$ cat config.mk
export PLATFORM = ihp-sg13g2
export DESIGN_NAME = pipe_stage_hs
export DESIGN_NICKNAME = d
export VERILOG_FILES = /design/src/rtl/pipe_pkg.sv /design/src/rtl/pipe_entry_reg.sv /design/src/rtl/pipe_stage_hs.sv
export SDC_FILE = /design/constraint.sdc
export NUM_CORES = 1
export LEC_CHECK = 0
export BUFFER_PORTS_ARGS = -buffer_cell sg13g2_buf_2
export CELL_PAD_IN_SITES_DETAIL_PLACEMENT = 1
export CELL_PAD_IN_SITES_GLOBAL_PLACEMENT = 1
export CORE_MARGIN = 20
export CORE_UTILIZATION = 45
export DETAILED_ROUTE_END_ITERATION = 8
export PLACE_DENSITY = 0.87
export SYNTH_ARGS = -nofsm -noshare
export SYNTH_HDL_FRONTEND = slang
export SYNTH_SLANG_ARGS = --single-unit
export TNS_END_PERCENT = 5
$ cat constraint.sdc
create_clock -name clock -period 1.6 [get_ports clock]
set_input_delay 0.16 -clock clock [delete_from_list [all_inputs] [get_ports clock]]
set_output_delay 0.16 -clock clock [all_outputs]
set_load 0.01 [all_outputs]
$ cat src/rtl/pipe_pkg.sv
`default_nettype none
// ============================================================================
// Module      : pipe_pkg
// Description : Shared types and helpers for the handshaked pipeline stage.
//               Holds the occupancy state encoding and the lane-masking
//               function used when an entry is captured.
// Revision    : 1.0 - initial release
// ============================================================================
package pipe_pkg;

  // Upper bounds for the width-generic lane-mask helper. Callers zero-extend
  // into these widths and truncate the result back to their own bus width.
  localparam int c_MAX_LANES  = 32;
  localparam int c_MAX_DATA_W = 1024;

  // Occupancy of the two-entry stage: nothing held, MAIN only, MAIN and SKID.
  typedef enum logic [1:0] {
    EMPTY = 2'd0,
    ONE   = 2'd1,
    FULL  = 2'd2
  } pipe_state_t;

  // Zero every lane whose mask bit is clear; lanes at or beyond `lanes` are
  // also zeroed so the caller can truncate without stray bits.
  function automatic logic [c_MAX_DATA_W-1:0] mask_lanes(
    input logic [c_MAX_DATA_W-1:0] data,
    input logic [c_MAX_LANES-1:0]  mask,
    input int                      lanes,
    input int                      lane_w
  );
    logic [c_MAX_DATA_W-1:0] lane_ones;
    logic [c_MAX_DATA_W-1:0] result;
    logic [c_MAX_LANES-1:0]  mask_sh;
    lane_ones = ({{(c_MAX_DATA_W-1){1'b0}}, 1'b1} << lane_w)
              - {{(c_MAX_DATA_W-1){1'b0}}, 1'b1};
    result    = data;
    for (int l = 0; l < c_MAX_LANES; l++) begin
      mask_sh = mask >> l;
      if ((l >= lanes) || !mask_sh[0]) begin
        result = result & ~(lane_ones << (l * lane_w));
      end
    end
    return result;
  endfunction

endpackage
`default_nettype wire

$ cat src/rtl/pipe_entry_reg.sv
`default_nettype none
// ============================================================================
// Module      : pipe_entry_reg
// Description : One storage entry of the pipeline stage (control word,
//               destination register, lane-masked data, lane mask). Data is
//               masked on capture; clear kills the control fields only.
// Revision    : 1.0 - initial release
// ============================================================================
module pipe_entry_reg
  import pipe_pkg::*;
#(
  parameter int CTRL_W = 40,
  parameter int ADDR_W = 6,
  parameter int LANES  = 4,
  parameter int LANE_W = 32
) (
  input  logic                    clock,
  input  logic                    async_reset,
  input  logic                    load,
  input  logic                    clear,
  input  logic [CTRL_W-1:0]       in_ctrl,
  input  logic [ADDR_W-1:0]       in_rd,
  input  logic [LANES*LANE_W-1:0] in_data,
  input  logic [LANES-1:0]        in_mask,
  output logic [CTRL_W-1:0]       out_ctrl,
  output logic [ADDR_W-1:0]       out_rd,
  output logic [LANES*LANE_W-1:0] out_data,
  output logic [LANES-1:0]        out_mask
);

  localparam int c_DATA_W = LANES * LANE_W;

  logic [CTRL_W-1:0]   r_ctrl;
  logic [ADDR_W-1:0]   r_rd;
  logic [c_DATA_W-1:0] r_data;
  logic [LANES-1:0]    r_mask;
  logic [c_DATA_W-1:0] w_data_masked;

  // Lanes with a clear mask bit are stored as zero.
  always_comb begin
    w_data_masked = c_DATA_W'(mask_lanes(c_MAX_DATA_W'(in_data),
                                         c_MAX_LANES'(in_mask),
                                         LANES, LANE_W));
  end

  // Clear beats load so a kill in the same cycle as a capture wins; data is
  // left in place on clear since it is meaningless once the entry is invalid.
  always_ff @(posedge clock or negedge async_reset) begin
    if (!async_reset) begin
      r_ctrl <= '0;
      r_rd   <= '0;
      r_data <= '0;
      r_mask <= '0;
    end else if (clear) begin
      r_ctrl <= '0;
      r_rd   <= '0;
      r_mask <= '0;
    end else if (load) begin
      r_ctrl <= in_ctrl;
      r_rd   <= in_rd;
      r_data <= w_data_masked;
      r_mask <= in_mask;
    end
  end

  assign out_ctrl = r_ctrl;
  assign out_rd   = r_rd;
  assign out_data = r_data;
  assign out_mask = r_mask;

endmodule
`default_nettype wire

$ cat src/rtl/pipe_stage_hs.sv
`default_nettype none
// ============================================================================
// Module      : pipe_stage_hs
// Description : Parametrised valid/ready pipeline-stage register with a
//               two-entry skid buffer (registered in_ready), synchronous
//               flush, per-lane write masking and a saturating stall counter.
// Revision    : 1.0 - initial release
// ============================================================================
module pipe_stage_hs
  import pipe_pkg::*;
#(
  parameter int CTRL_W = 40,
  parameter int ADDR_W = 6,
  parameter int LANES  = 4,
  parameter int LANE_W = 32,
  parameter int CNT_W  = 16
) (
  input  logic                    clock,
  input  logic                    async_reset,
  input  logic                    in_valid,
  output logic                    in_ready,
  input  logic [CTRL_W-1:0]       in_ctrl,
  input  logic [ADDR_W-1:0]       in_rd,
  input  logic [LANES*LANE_W-1:0] in_data,
  input  logic [LANES-1:0]        in_mask,
  input  logic                    flush,
  output logic                    out_valid,
  input  logic                    out_ready,
  output logic [CTRL_W-1:0]       out_ctrl,
  output logic [ADDR_W-1:0]       out_rd,
  output logic [LANES*LANE_W-1:0] out_data,
  output logic [LANES-1:0]        out_mask,
  output logic [CNT_W-1:0]        stall_count
);

  localparam int c_DATA_W = LANES * LANE_W;

  pipe_state_t         r_state;
  pipe_state_t         w_state_nxt;
  logic                r_in_ready;
  logic                r_out_valid;
  logic [CNT_W-1:0]    r_stall_count;

  logic                w_in_fire;
  logic                w_out_fire;
  logic                w_main_load;
  logic                w_main_from_skid;
  logic                w_skid_load;

  logic [CTRL_W-1:0]   w_skid_ctrl;
  logic [ADDR_W-1:0]   w_skid_rd;
  logic [c_DATA_W-1:0] w_skid_data;
  logic [LANES-1:0]    w_skid_mask;

  logic [CTRL_W-1:0]   w_main_ctrl_d;
  logic [ADDR_W-1:0]   w_main_rd_d;
  logic [c_DATA_W-1:0] w_main_data_d;
  logic [LANES-1:0]    w_main_mask_d;

  assign w_in_fire  = in_valid && r_in_ready;
  assign w_out_fire = r_out_valid && out_ready;

  // Occupancy transitions; flush overrides everything and empties the stage.
  always_comb begin
    w_state_nxt = r_state;
    if (flush) begin
      w_state_nxt = EMPTY;
    end else begin
      case (r_state)
        EMPTY:   if (w_in_fire) w_state_nxt = ONE;
        ONE: begin
          if (w_in_fire && !w_out_fire)      w_state_nxt = FULL;
          else if (!w_in_fire && w_out_fire) w_state_nxt = EMPTY;
        end
        FULL:    if (w_out_fire) w_state_nxt = ONE;
        default: w_state_nxt = EMPTY;
      endcase
    end
  end

  // MAIN refills from SKID when draining FULL, otherwise from the input;
  // SKID only captures when an input arrives while MAIN is stuck.
  always_comb begin
    w_main_from_skid = (r_state == FULL);
    w_main_load      = !flush &&
                       (((r_state == EMPTY) && w_in_fire) ||
                        ((r_state == ONE) && w_in_fire && w_out_fire) ||
                        ((r_state == FULL) && w_out_fire));
    w_skid_load      = !flush && (r_state == ONE) && w_in_fire && !w_out_fire;
    w_main_ctrl_d    = w_main_from_skid ? w_skid_ctrl : in_ctrl;
    w_main_rd_d      = w_main_from_skid ? w_skid_rd   : in_rd;
    w_main_data_d    = w_main_from_skid ? w_skid_data : in_data;
    w_main_mask_d    = w_main_from_skid ? w_skid_mask : in_mask;
  end

  // State plus registered handshake outputs, all derived from the next state
  // so in_ready never sees out_ready combinationally.
  always_ff @(posedge clock or negedge async_reset) begin
    if (!async_reset) begin
      r_state     <= EMPTY;
      r_in_ready  <= 1'b1;
      r_out_valid <= 1'b0;
    end else begin
      r_state     <= w_state_nxt;
      r_in_ready  <= (w_state_nxt != FULL);
      r_out_valid <= (w_state_nxt != EMPTY);
    end
  end

  // Count cycles the downstream refuses a valid entry, saturating at all-ones.
  always_ff @(posedge clock or negedge async_reset) begin
    if (!async_reset) begin
      r_stall_count <= '0;
    end else if (r_out_valid && !out_ready && (r_stall_count != '1)) begin
      r_stall_count <= r_stall_count + CNT_W'(1);
    end
  end

  pipe_entry_reg #(
    .CTRL_W (CTRL_W),
    .ADDR_W (ADDR_W),
    .LANES  (LANES),
    .LANE_W (LANE_W)
  ) u_main (
    .clock       (clock),
    .async_reset (async_reset),
    .load        (w_main_load),
    .clear       (flush),
    .in_ctrl     (w_main_ctrl_d),
    .in_rd       (w_main_rd_d),
    .in_data     (w_main_data_d),
    .in_mask     (w_main_mask_d),
    .out_ctrl    (out_ctrl),
    .out_rd      (out_rd),
    .out_data    (out_data),
    .out_mask    (out_mask)
  );

  pipe_entry_reg #(
    .CTRL_W (CTRL_W),
    .ADDR_W (ADDR_W),
    .LANES  (LANES),
    .LANE_W (LANE_W)
  ) u_skid (
    .clock       (clock),
    .async_reset (async_reset),
    .load        (w_skid_load),
    .clear       (flush),
    .in_ctrl     (in_ctrl),
    .in_rd       (in_rd),
    .in_data     (in_data),
    .in_mask     (in_mask),
    .out_ctrl    (w_skid_ctrl),
    .out_rd      (w_skid_rd),
    .out_data    (w_skid_data),
    .out_mask    (w_skid_mask)
  );

  assign in_ready    = r_in_ready;
  assign out_valid   = r_out_valid;
  assign stall_count = r_stall_count;

endmodule
`default_nettype wire

=== Word level (Yosys, flattened, before mapping) ===
Index checks and enable logic that the tools add are counted.
W data, S select, Z words.

* Input bits: 183
* Bits in latches: 0
* ROM bits: 0
* Memory bits (writable): 0
* Register bits: 376
* Memories kept: 0
* Logic and storage cells: 74
* Output and inout bits: 196

* Shift operators: 0
* Bitwise gates (word level): 1
* Div/mod/pow operators: 0
* Reductions and logical operators: 26
* $mul: 0
* Equal/unequal tests: 4
* Add/subtract/negate cells: 1
* Order comparisons: 0
* Mux-type cells: 30

{| class="wikitable"
|+ Operator list
! operator !! number
|-
| $mux W128 || 3
|-
| $mux W40 || 5
|-
| $mux W96 || 2
|-
| $mux W64 || 2
|-
| $mux W32 || 2
|-
| $mux W6 || 5
|-
| $mux W4 || 5
|-
| $add A16 B1 Y16 const B || 1
|-
| $ne A16 B16 Y1 const B || 1
|-
| $logic_and A1 B1 Y1 || 14
|-
| $mux W2 || 5
|-
| $pmux W2 S3 || 1
|-
| $reduce_bool A2 Y1 || 3
|-
| $logic_not A1 Y1 || 4
|-
| $reduce_and A2 Y1 || 2
|-
| $eq A2 B1 Y1 const B || 1
|-
| $eq A2 B2 Y1 const B || 1
|-
| $logic_not A2 Y1 || 1
|-
| $logic_or A1 B1 Y1 || 2
|-
| $ne A2 B2 Y1 const B || 1
|-
| $not A1 Y1 || 1
|}

=== Longest topological paths before layout ===
Gate-level depths: netlist of the first run.

* Depth after elaboration: 8
* Mapped depth: 10
* Depth with buffers taken out: 5

=== Modules after synthesis ===
A second synthesis of the first run with hierarchy kept.

* Cell total of the unflattened synthesis: 1,567
* Area, all modules: 34,043.5 µm²

{| class="wikitable"
|+ Modules (own cells, without submodules)
! module !! instances !! area each (µm²) !! cells each !! sequential area each (µm²)
|-
| pipe_entry_reg || 2 || 14,406.3 || 633 || 8,720.0
|-
| pipe_stage_hs || 1 || 5,230.9 || 301 || 979.8
|}

=== Worst setup path after synthesis of the first run ===
Ideal clock, no wire load.

* Path type: flip-flop to flip-flop
* Start: reg r_state[0]
* End: reg u_main.r_data[100], in the netlist u_main.out_data[100]
* Setup slack: 0.413 ns
* Clock period less this slack: 1.187 ns
* Path buffers: 5
* Stages on the path, launching flop included: 11
* Data required time: 1.478 ns
* Arrival: 1.065 ns
* Library setup time: 0.122 ns
* Cell sequence: dfrbpq_1 -> nand2b_1 -> buf_4 -> nor2_2 -> a21o_2 -> buf_8 -> nand2b_2 -> buf_8 -> buf_16 -> buf_16 -> mux2_1

* Word-level cells in the longest chain between the ends: 7
* Elaborated cells between the ends (all ways): 14
* Those cells by class: eq/ne: 2; mux: 3; reduce/logical: 9

{| class="wikitable"
|+ Ends and longest elaborated chain
! element !! RTL line !! source
|-
| from (decl) || pipe_stage_hs.sv:38 || <nowiki>pipe_state_t r_state;</nowiki>
|-
| from (signal assigned) || pipe_stage_hs.sv:104 || <nowiki>r_state <= w_state_nxt;</nowiki>
|-
| $eq A2 B1 Y1 || pipe_stage_hs.sv:87 || <nowiki>((r_state == ONE) && w_in_fire && w_out_fire) ||</nowiki>
|-
| $logic_and A1 B1 Y1 (2 in series) || pipe_stage_hs.sv:87 ||
|-
| $logic_or A1 B1 Y1 || pipe_stage_hs.sv:86 || <nowiki>(((r_state == EMPTY) && w_in_fire) ||</nowiki>
|-
| $logic_or A1 B1 Y1 || pipe_stage_hs.sv:87 ||
|-
| $logic_and A1 B1 Y1 || pipe_stage_hs.sv:85 || <nowiki>w_main_load = !flush &&</nowiki>
|-
| $reduce_and A2 Y1 (no line) || n/a ||
|-
| to (signal assigned) || pipe_entry_reg.sv:61 || <nowiki>r_data <= w_data_masked;</nowiki>
|-
| to (decl) || pipe_entry_reg.sv:35 || <nowiki>logic [c_DATA_W-1:0] r_data;</nowiki>
|}

Several ways; a longest one is shown, not always the timed one.
A chain may end at the register's enable or synchronous reset.

=== Final worst setup path of the first run ===
* Start: reg r_in_ready, in the netlist in_ready
* End: reg u_skid.r_data[112], in the netlist u_skid.out_data[112]

* Word-level cells in the longest chain between the ends: 4

{| class="wikitable"
|+ Ends and longest elaborated chain
! element !! RTL line !! source
|-
| from (decl) || pipe_stage_hs.sv:40 || <nowiki>logic r_in_ready;</nowiki>
|-
| from (signal assigned) || pipe_stage_hs.sv:105 || <nowiki>r_in_ready <= (w_state_nxt != FULL);</nowiki>
|-
| $logic_and A1 B1 Y1 || pipe_stage_hs.sv:60 || <nowiki>assign w_in_fire = in_valid && r_in_ready;</nowiki>
|-
| $logic_and A1 B1 Y1 (2 in series) || pipe_stage_hs.sv:89 || <nowiki>w_skid_load = !flush && (r_state == ONE) && w_in_fire && !w_out_fire;</nowiki>
|-
| $reduce_and A2 Y1 (no line) || n/a ||
|-
| to (signal assigned) || pipe_entry_reg.sv:61 ||
|-
| to (decl) || pipe_entry_reg.sv:35 ||
|}

Every way passes these cells.

==> results of run 1 <==
cell families after synthesis:
kind of cell / count (synthesis) / share of synthesized area
buffers and inverters: 276 / 0.0820
AND/OR/NAND/NOR: 683 / 0.167
flip-flops: 376 / 0.560
AO/OA/AOI/OAI: 327 / 0.0914
XOR/XNOR: 8 / 0.00353
multiplexers: 175 / 0.0965
cell usage in the layout (no fill, tap or decap):
cell type / netlist / routed
dfrbpq_1: 376 / 376
or2_1: 1 / 1
or4_2: 1 / 1
buf_1: 59 / 225
buf_8: 19 / 34
and2_1: 10 / 10
a21oi_2: 4 / 4
nor3_1: 52 / 51
buf_16: 12 / 48
buf_4: 14 / 8
xnor2_1: 6 / 6
a221oi_1: 1 / 1
nor2_2: 3 / 3
nand2_1: 313 / 313
a21o_1: 2 / 2
nand3b_1: 1 / 1
a21o_2: 1 / 1
nand2_2: 1 / 1
buf_2: 38 / 423
xor2_1: 2 / 2
nand2b_1: 53 / 53
inv_1: 134 / 134
nor2_1: 107 / 107
and4_2: 0 / 1
nand3_1: 133 / 133
nor2b_1: 1 / 1
dlygate4sd3_1: 0 / 142
a21oi_1: 140 / 140
nor3_2: 1 / 2
nand4_1: 3 / 3
nand2b_2: 2 / 2
mux2_1: 175 / 175
o21ai_1: 179 / 179
worst max path at each step:
| stage | start | to | slack, ns | cells after the start |
|---|---|---|---|---|
| 6_report | in_ready | u_skid.out_data[112] | 0.09 | 8 |
| 5_1_grt | in_ready | u_skid.out_data[101] | 0.01 | 8 |
| 4_1_cts | in_ready | u_main.out_ctrl[1] | 0.02 | 8 |
| 3_5_place_dp | out_ready | u_main.out_data[31] | 0.009 | 8 |
| 3_3_place_gp | out_ready | u_main.out_data[6] | 0.1 | 8 |
| 2_1_floorplan | r_state[0] | u_main.out_data[100] | 0.41 | 10 |
cells in the mapped netlist (2+ instances only):
master,n
xor2_1,2
nor2_1,107
buf_4,14
buf_1,59
nor2_2,3
nand4_1,3
o21ai_1,179
a21o_1,2
nand2b_1,53
a21oi_2,4
nand2_1,313
buf_2,38
buf_16,12
and2_1,10
a21oi_1,140
nor3_1,52
buf_8,19
xnor2_1,6
mux2_1,175
inv_1,134
nand2b_2,2
dfrbpq_1,376
nand3_1,133
where the power goes:
| group | switching (uW) | internal [uW] |
|---|---|---|
| Clock | 2870 | 4750 |
| Sequential | 1180 | 16400 |
| Combinational | 2570 | 2390 |
state kept, by name, indices dropped and copies added, names as in the netlist:
name / count
u_main.out_data: 128
u_skid.out_data: 128
u_main.out_ctrl: 40
u_skid.out_ctrl: 40
stall_count: 16
u_main.out_rd: 6
u_skid.out_rd: 6
u_main.out_mask: 4
u_skid.out_mask: 4
r_state: 2
in_ready: 1
out_valid: 1
per-layer routing:
metal | share of wire | up-vias | GRT usage | wire length [um]
Metal5 | 0.0010 | - | 0 | 101
Metal4 | 0.054 | 9 | 0.0112 | 5260
Metal1 | - | 7895 | - | -
Metal2 | 0.56 | 8581 | 0.345 | 54900
Metal3 | 0.39 | 599 | 0.174 | 37800
final cells by class:
class                           count  area (sq um)
Inverter                          134           729
Fill cell                        4548         29600
Clock buffer                       57          2390
Sequential cell                   376         18400
Multi-Input combinational cell   1193         11800
Timing Repair Buffer              823          8500
stage by stage:
| step | instance area, sq um | setup slack, ns |
|---|---|---|
| 2_1_floorplan | 32900 | 0.413 |
| 3_3_place_gp | 37000 | 0.0962 |
| 3_5_place_dp | 37000 | 0.00920 |
| 4_1_cts | 41700 | 0.0188 |
| 5_1_grt | 41800 | 0.0139 |
| 6_report | 41800 | 0.0879 |
critical path, delay by kind of cell (launching register included):
kind	cells	cell delay, ns
flops	1	0.17
compound gates	1	0.12
simple gates	4	0.61
buf+inv	3	0.43
what timing repair did:
action | 4_1_cts | 5_1_grt
endpoints found under the hold margin | 135 | 7
gates cloned | 0 | 0
pin swaps | 0 | 0
endpoints found under the setup margin | 1 | 59
hold buffers | 135 | 7
setup buffers | 3 | 0
resized for setup | 0 | 19
==> impl_results.md, run 1 <==
- Status: finished clean
- Largest net degree at the start of global routing: 9
- Worst-Skew Late Latency: 0.35 ns
- CP cell instances: nand2b_2, nor2_2, and4_2, buf_8, buf_1, buf_1, nand3_1, o21ai_1
- Crit path largest cell delay: 0.25 ns
- CTS tree: done
- Residual DRC: 0
- Congestion Overflow GR: 0
- Core Region: 71400 sq um
- First-pass GRT wire length: 143000 um
- DIE WIDTH: 310 um
- Post-route clock skew: 0.0169 ns
- Final non-filler cell total: 2583
- Fin Setup TNS: 0 ns
- DIE AREA: 96300 sq um
- H-tree Lvls: 3
- Share of cells above drive strength 1: 0.204
- First-pass detailed-route iteration total: 5
- All-Layer GR Usage: 0.128
- Fin nets: 2767
- Register area share after synthesis: 0.560
- Mapped Area: 32900 sq um
- Period utilisation layout: 0.945
- Slew Limit Fails: 0
- Num CTS Buffers: 56
- Final WL: 98000 um
- Relative slew slack: 0.847
- # diodes: 0
- CTS sink cnt: 376
- Core Rows: 70
- Synthesized area per cell: 17.8 sq um
- Fin util: 0.586
- Root Buffer: buf_8
- Syn. warnings: 1
- Final setup viols: 0
- CP Class: flip-flop to flip-flop
- CP max-delay cell: and4_2
- Critical R2R Launch: in_ready
- Fmax: 661 MHz
- Endpoint, Worst Hold: u_skid.out_data[31]
- Static leakage: 1.88 uW
- DIE HEIGHT: 310 um
- Initial antenna violation count: 0
- Area growth, synth to finish: 27.1%
- Peak supply drop: 15.2 mV
- Port Buffers: 378
- Flops & latches, synth: 376
- Clock transition at path regs: 0.03 ns
- Crit path DAT: 1.67 ns
- Syn_nets: 2028
- Via count of the first global-routing pass: 17257
- Initial Util: 0.461
- Min-delay src: in_data[31]
- Worst-margin pin slew: 0.384 ns
- Critical Path RT: 1.76 ns
- GPL Wtd Cong: 0.598
- Worst R2R Setup Slack: 0.09 ns
- Top cell by count, worst path: buf_1
- Post-Syn Instances: 1845
- Starting DRT DRC Count: 1115
- Total power: 30200 uW
- Hold WS: 0.0268 ns
- HP Class: input pin to flip-flop
- Yosys cell types: 32
- Setup crit start kind: flip-flop
- Vias per inst: 6.61
- Vias: 17084
- Drt wl/cell: 38.0 um
- Crit end category: flip-flop
- Worst R2R End: u_skid.out_data[112]
- Worst Reg-to-Reg Cells: 8
- Synth top area share: 0.560
- Clock tree buffer depth: 3
- Final Hold Vio Count: 0
- Detailed placer's ending HPWL: 65300 um
- I/O pins: 379
- Placed insts: 2381
- Max-fanout violation count: 0
- Hold Path Cell Cnt: 3
- Max-cap violations: 0
- Ranking of synthesized cells by area: dfrbpq_1 (56%), mux2_1 (9.7%), nand2_1 (6.9%)
- Final ANT Viol Nets: 0
- Predominant post-synthesis flop cell: dfrbpq_1
- RSZ-0062 raised after global routing: no
- Largest fanout on the critical path: 8
- Minimum clock period: 1.51 ns
- Top cell type by total area after synthesis: dfrbpq_1
- Tapcells: 0
- P per Cell Area: 722 nW/um^2
Power figures use the tool's default switching activity.
==> run 2: changes to the inputs <==
PLACE_DENSITY = default   (was 0.87)
PLACE_DENSITY_LB_ADDON = 0.1   (was default)
==> run 2 against run 1 <==
  * Count of clock-buffer cells in the layout stayed put
  * Highest routed layer is now Metal4
  * Hold slack better by 0.00073 ns
  * Register-to-register slack better by 0.04 ns
  * Fmax is 2.5% higher
  * Global-route usage is 1.8 points lower
==> impl_results.md, run 2 (same netlist as run 1, synthesis figures left out) <==
- Status: finished clean
- Hold Path Cell Cnt: 3 (unchanged)
- HP Class: input pin to flip-flop
- Core Rows: 70 (unchanged)
- Metal2 Use GR: 0.275 (-0.0707)
- Critical R2R Launch: r_state[0]
- Total power: 29600 uW (-2.1%)
- GR Layer Usage Metal3: 0.174 (+0.000556)
- Worst R2R Setup Slack: 0.13 ns (+0.04 ns)
- Worst-margin pin slew: 0.278 ns (-0.106 ns)
- Vias: 15419 (-9.7%)
- CP Class: flip-flop to flip-flop
- Largest net degree at the start of global routing: 9 (unchanged)
- Clock transition at path regs: 0.03 ns (about the same)
- I/O pins: 379 (unchanged)
- Crit path DAT: 1.69 ns (+0.02 ns)
- Top cell by count, worst path: buf_2
- CTS sink cnt: 376 (unchanged)
- Static leakage: 1.89 uW (+0.27%)
- H-tree Lvls: 3 (unchanged)
- First-pass GRT wire length: 126000 um (-12%)
- Crit end category: flip-flop
- CTS tree: done
- Initial Util: 0.461 (unchanged)
- Share of cells above drive strength 1: 0.203 (-0.00173)
- Worst-Skew Late Latency: 0.34 ns (about the same)
- DIE HEIGHT: 310 um (unchanged)
- Largest fanout on the critical path: 8 (unchanged)
- Setup WS pre-CTS: -0.0314 ns (-0.0406 ns)
- WL Metal4: 1190 um (-77%)
- DIE AREA: 96300 sq um (unchanged)
- Post-route clock skew: 0.0113 ns (-0.00561 ns)
- CP max-delay cell: dfrbpq_1
- First-pass detailed-route iteration total: 5 (unchanged)
- Core Region: 71400 sq um (unchanged)
- CP cell instances: nand2b_1, buf_4, buf_2, buf_2, buf_1, nand2_1, a21oi_1, mux2_1
- Initial antenna violation count: 0 (unchanged)
- Area growth, synth to finish: 28.1%
- Port Buffers: 378 (unchanged)
- Congestion Overflow GR: 0 (unchanged)
- All-Layer GR Usage: 0.110 (-0.0177)
- Via count of the first global-routing pass: 17027 (-1.3%)
- Max-cap violations: 0 (unchanged)
- Drt wl/cell: 31.8 um (-16%)
- # diodes: 0 (unchanged)
- Metal4 Track Usage GR: 0.00141 (-0.00975)
- Relative slew slack: 0.889 (+0.0424)
- Critical Path RT: 1.82 ns (+0.06 ns)
- Final setup viols: 0 (unchanged)
- Gr busiest metal: Metal2
- Root Buffer: buf_8
- Max-fanout violation count: 0 (unchanged)
- Final WL: 83000 um (-15%)
- Final Hold Vio Count: 0 (unchanged)
- Tapcells: 0 (unchanged)
- Setup crit start kind: flip-flop
- Highest-count cells in the layout ignoring fill and taps: buf_2 (432), dfrbpq_1 (376), nand2_1 (313), buf_1 (227), o21ai_1 (179)
- Worst Reg-to-Reg Cells: 8 (unchanged)
- Peak supply drop: 13.8 mV (-9.0%)
- Final setup margin: 0.125 ns (+0.0373 ns)
- Endpoint, Worst Hold: u_skid.out_ctrl[20]
- Worst R2R End: u_main.out_data[100]
- Vias per inst: 5.91 (-11%)
- Metal3 wire len: 36600 um (-3.3%)
- Minimum clock period: 1.47 ns (-0.0373 ns)
- Detailed placer's ending HPWL: 63400 um (-2.9%)
- Residual DRC: 0 (unchanged)
- Final ANT Viol Nets: 0 (unchanged)
- Min-delay src: in_ctrl[20]
- Slew Limit Fails: 0 (unchanged)
- Fmax: 678 MHz (+2.5%)
- Num CTS Buffers: 56 (unchanged)
- Clock tree buffer depth: 3 (unchanged)
- DIE WIDTH: 310 um (unchanged)
- Fin nets: 2794 (+0.98%)
- RSZ-0062 raised after global routing: no
- Period utilisation layout: 0.922 (-0.0233)
- Starting DRT DRC Count: 671 (-40%)
- GPL Wtd Cong: 0.584 (-2.2%)
- DRT Metal2 WL: 45200 um (-18%)
- Most common cell after layout, fill and taps aside: buf_2
- P per Cell Area: 702 nW/um^2 (-2.8%)
- Crit path largest cell delay: 0.22 ns (-0.03 ns)
==> run 2: routing by layer <==
layer,part of all wire,up-vias
Metal4,0.014,0
Metal1,-,7943
Metal2,0.54,7313
Metal3,0.44,163
Metal5,0,-
==> run 2: how the worst max path moves through the flow <==
stage | startpoint | cells after the start | to
floorplan | r_state[0] | 10 | u_main.out_data[100]
global placement | r_state[1] | 7 | u_main.out_data[78]
detailed placement | r_state[1] | 8 | u_main.out_rd[4]
CTS | r_state[1] | 8 | u_main.out_rd[4]
global route | r_state[1] | 7 | u_main.out_data[75]
finish | r_state[0] | 8 | u_main.out_data[100]
==> run 2: area by class of cell <==
type	count	area, sq um
Clock buffer	57	2390
Fill cell	4560	29300
Timing Repair Buffer	850	8810
Inverter	134	729
Sequential cell	376	18400
Multi-Input combinational cell	1193	11800
==> run 2: report_power, final <==
part	switching, uW	internal [uW]
Sequential	1030	16400
Combinational	2270	2390
Clock	2690	4750
Total	5990	23600
==> run 2: through the flow <==
step                      area, sq um  instances  hold WS (ns)  TNS (ns)  utilization
final                           42100       2610        0.0276         0        0.590
after global routing            42100       2610      0.000422         0        0.590
after CTS                       42100       2607      0.000200         0        0.589
after detailed placement        37000       2388         0.289   -0.0736        0.519
after global placement          37000       2387         0.280         0        0.519
after floorplan                 32900       1845         0.254         0            -
==> run 2: what timing repair did <==
action	4_1_cts	5_1_grt
endpoints found under the hold margin	162	3
setup buffers	0	0
resized for setup	1	3
hold buffers	162	3
pin swaps	0	0
endpoints found under the setup margin	3	9
==> run 2: critical path, delay by kind of cell, from the launching register on <==
kind / cells / cell delay [ns]
AND/OR/NAND/NOR: 2 / 0.22
flip-flops: 1 / 0.22
buffers and inverters: 4 / 0.67
multiplexers: 1 / 0.12
AO/OA/AOI/OAI: 1 / 0.12
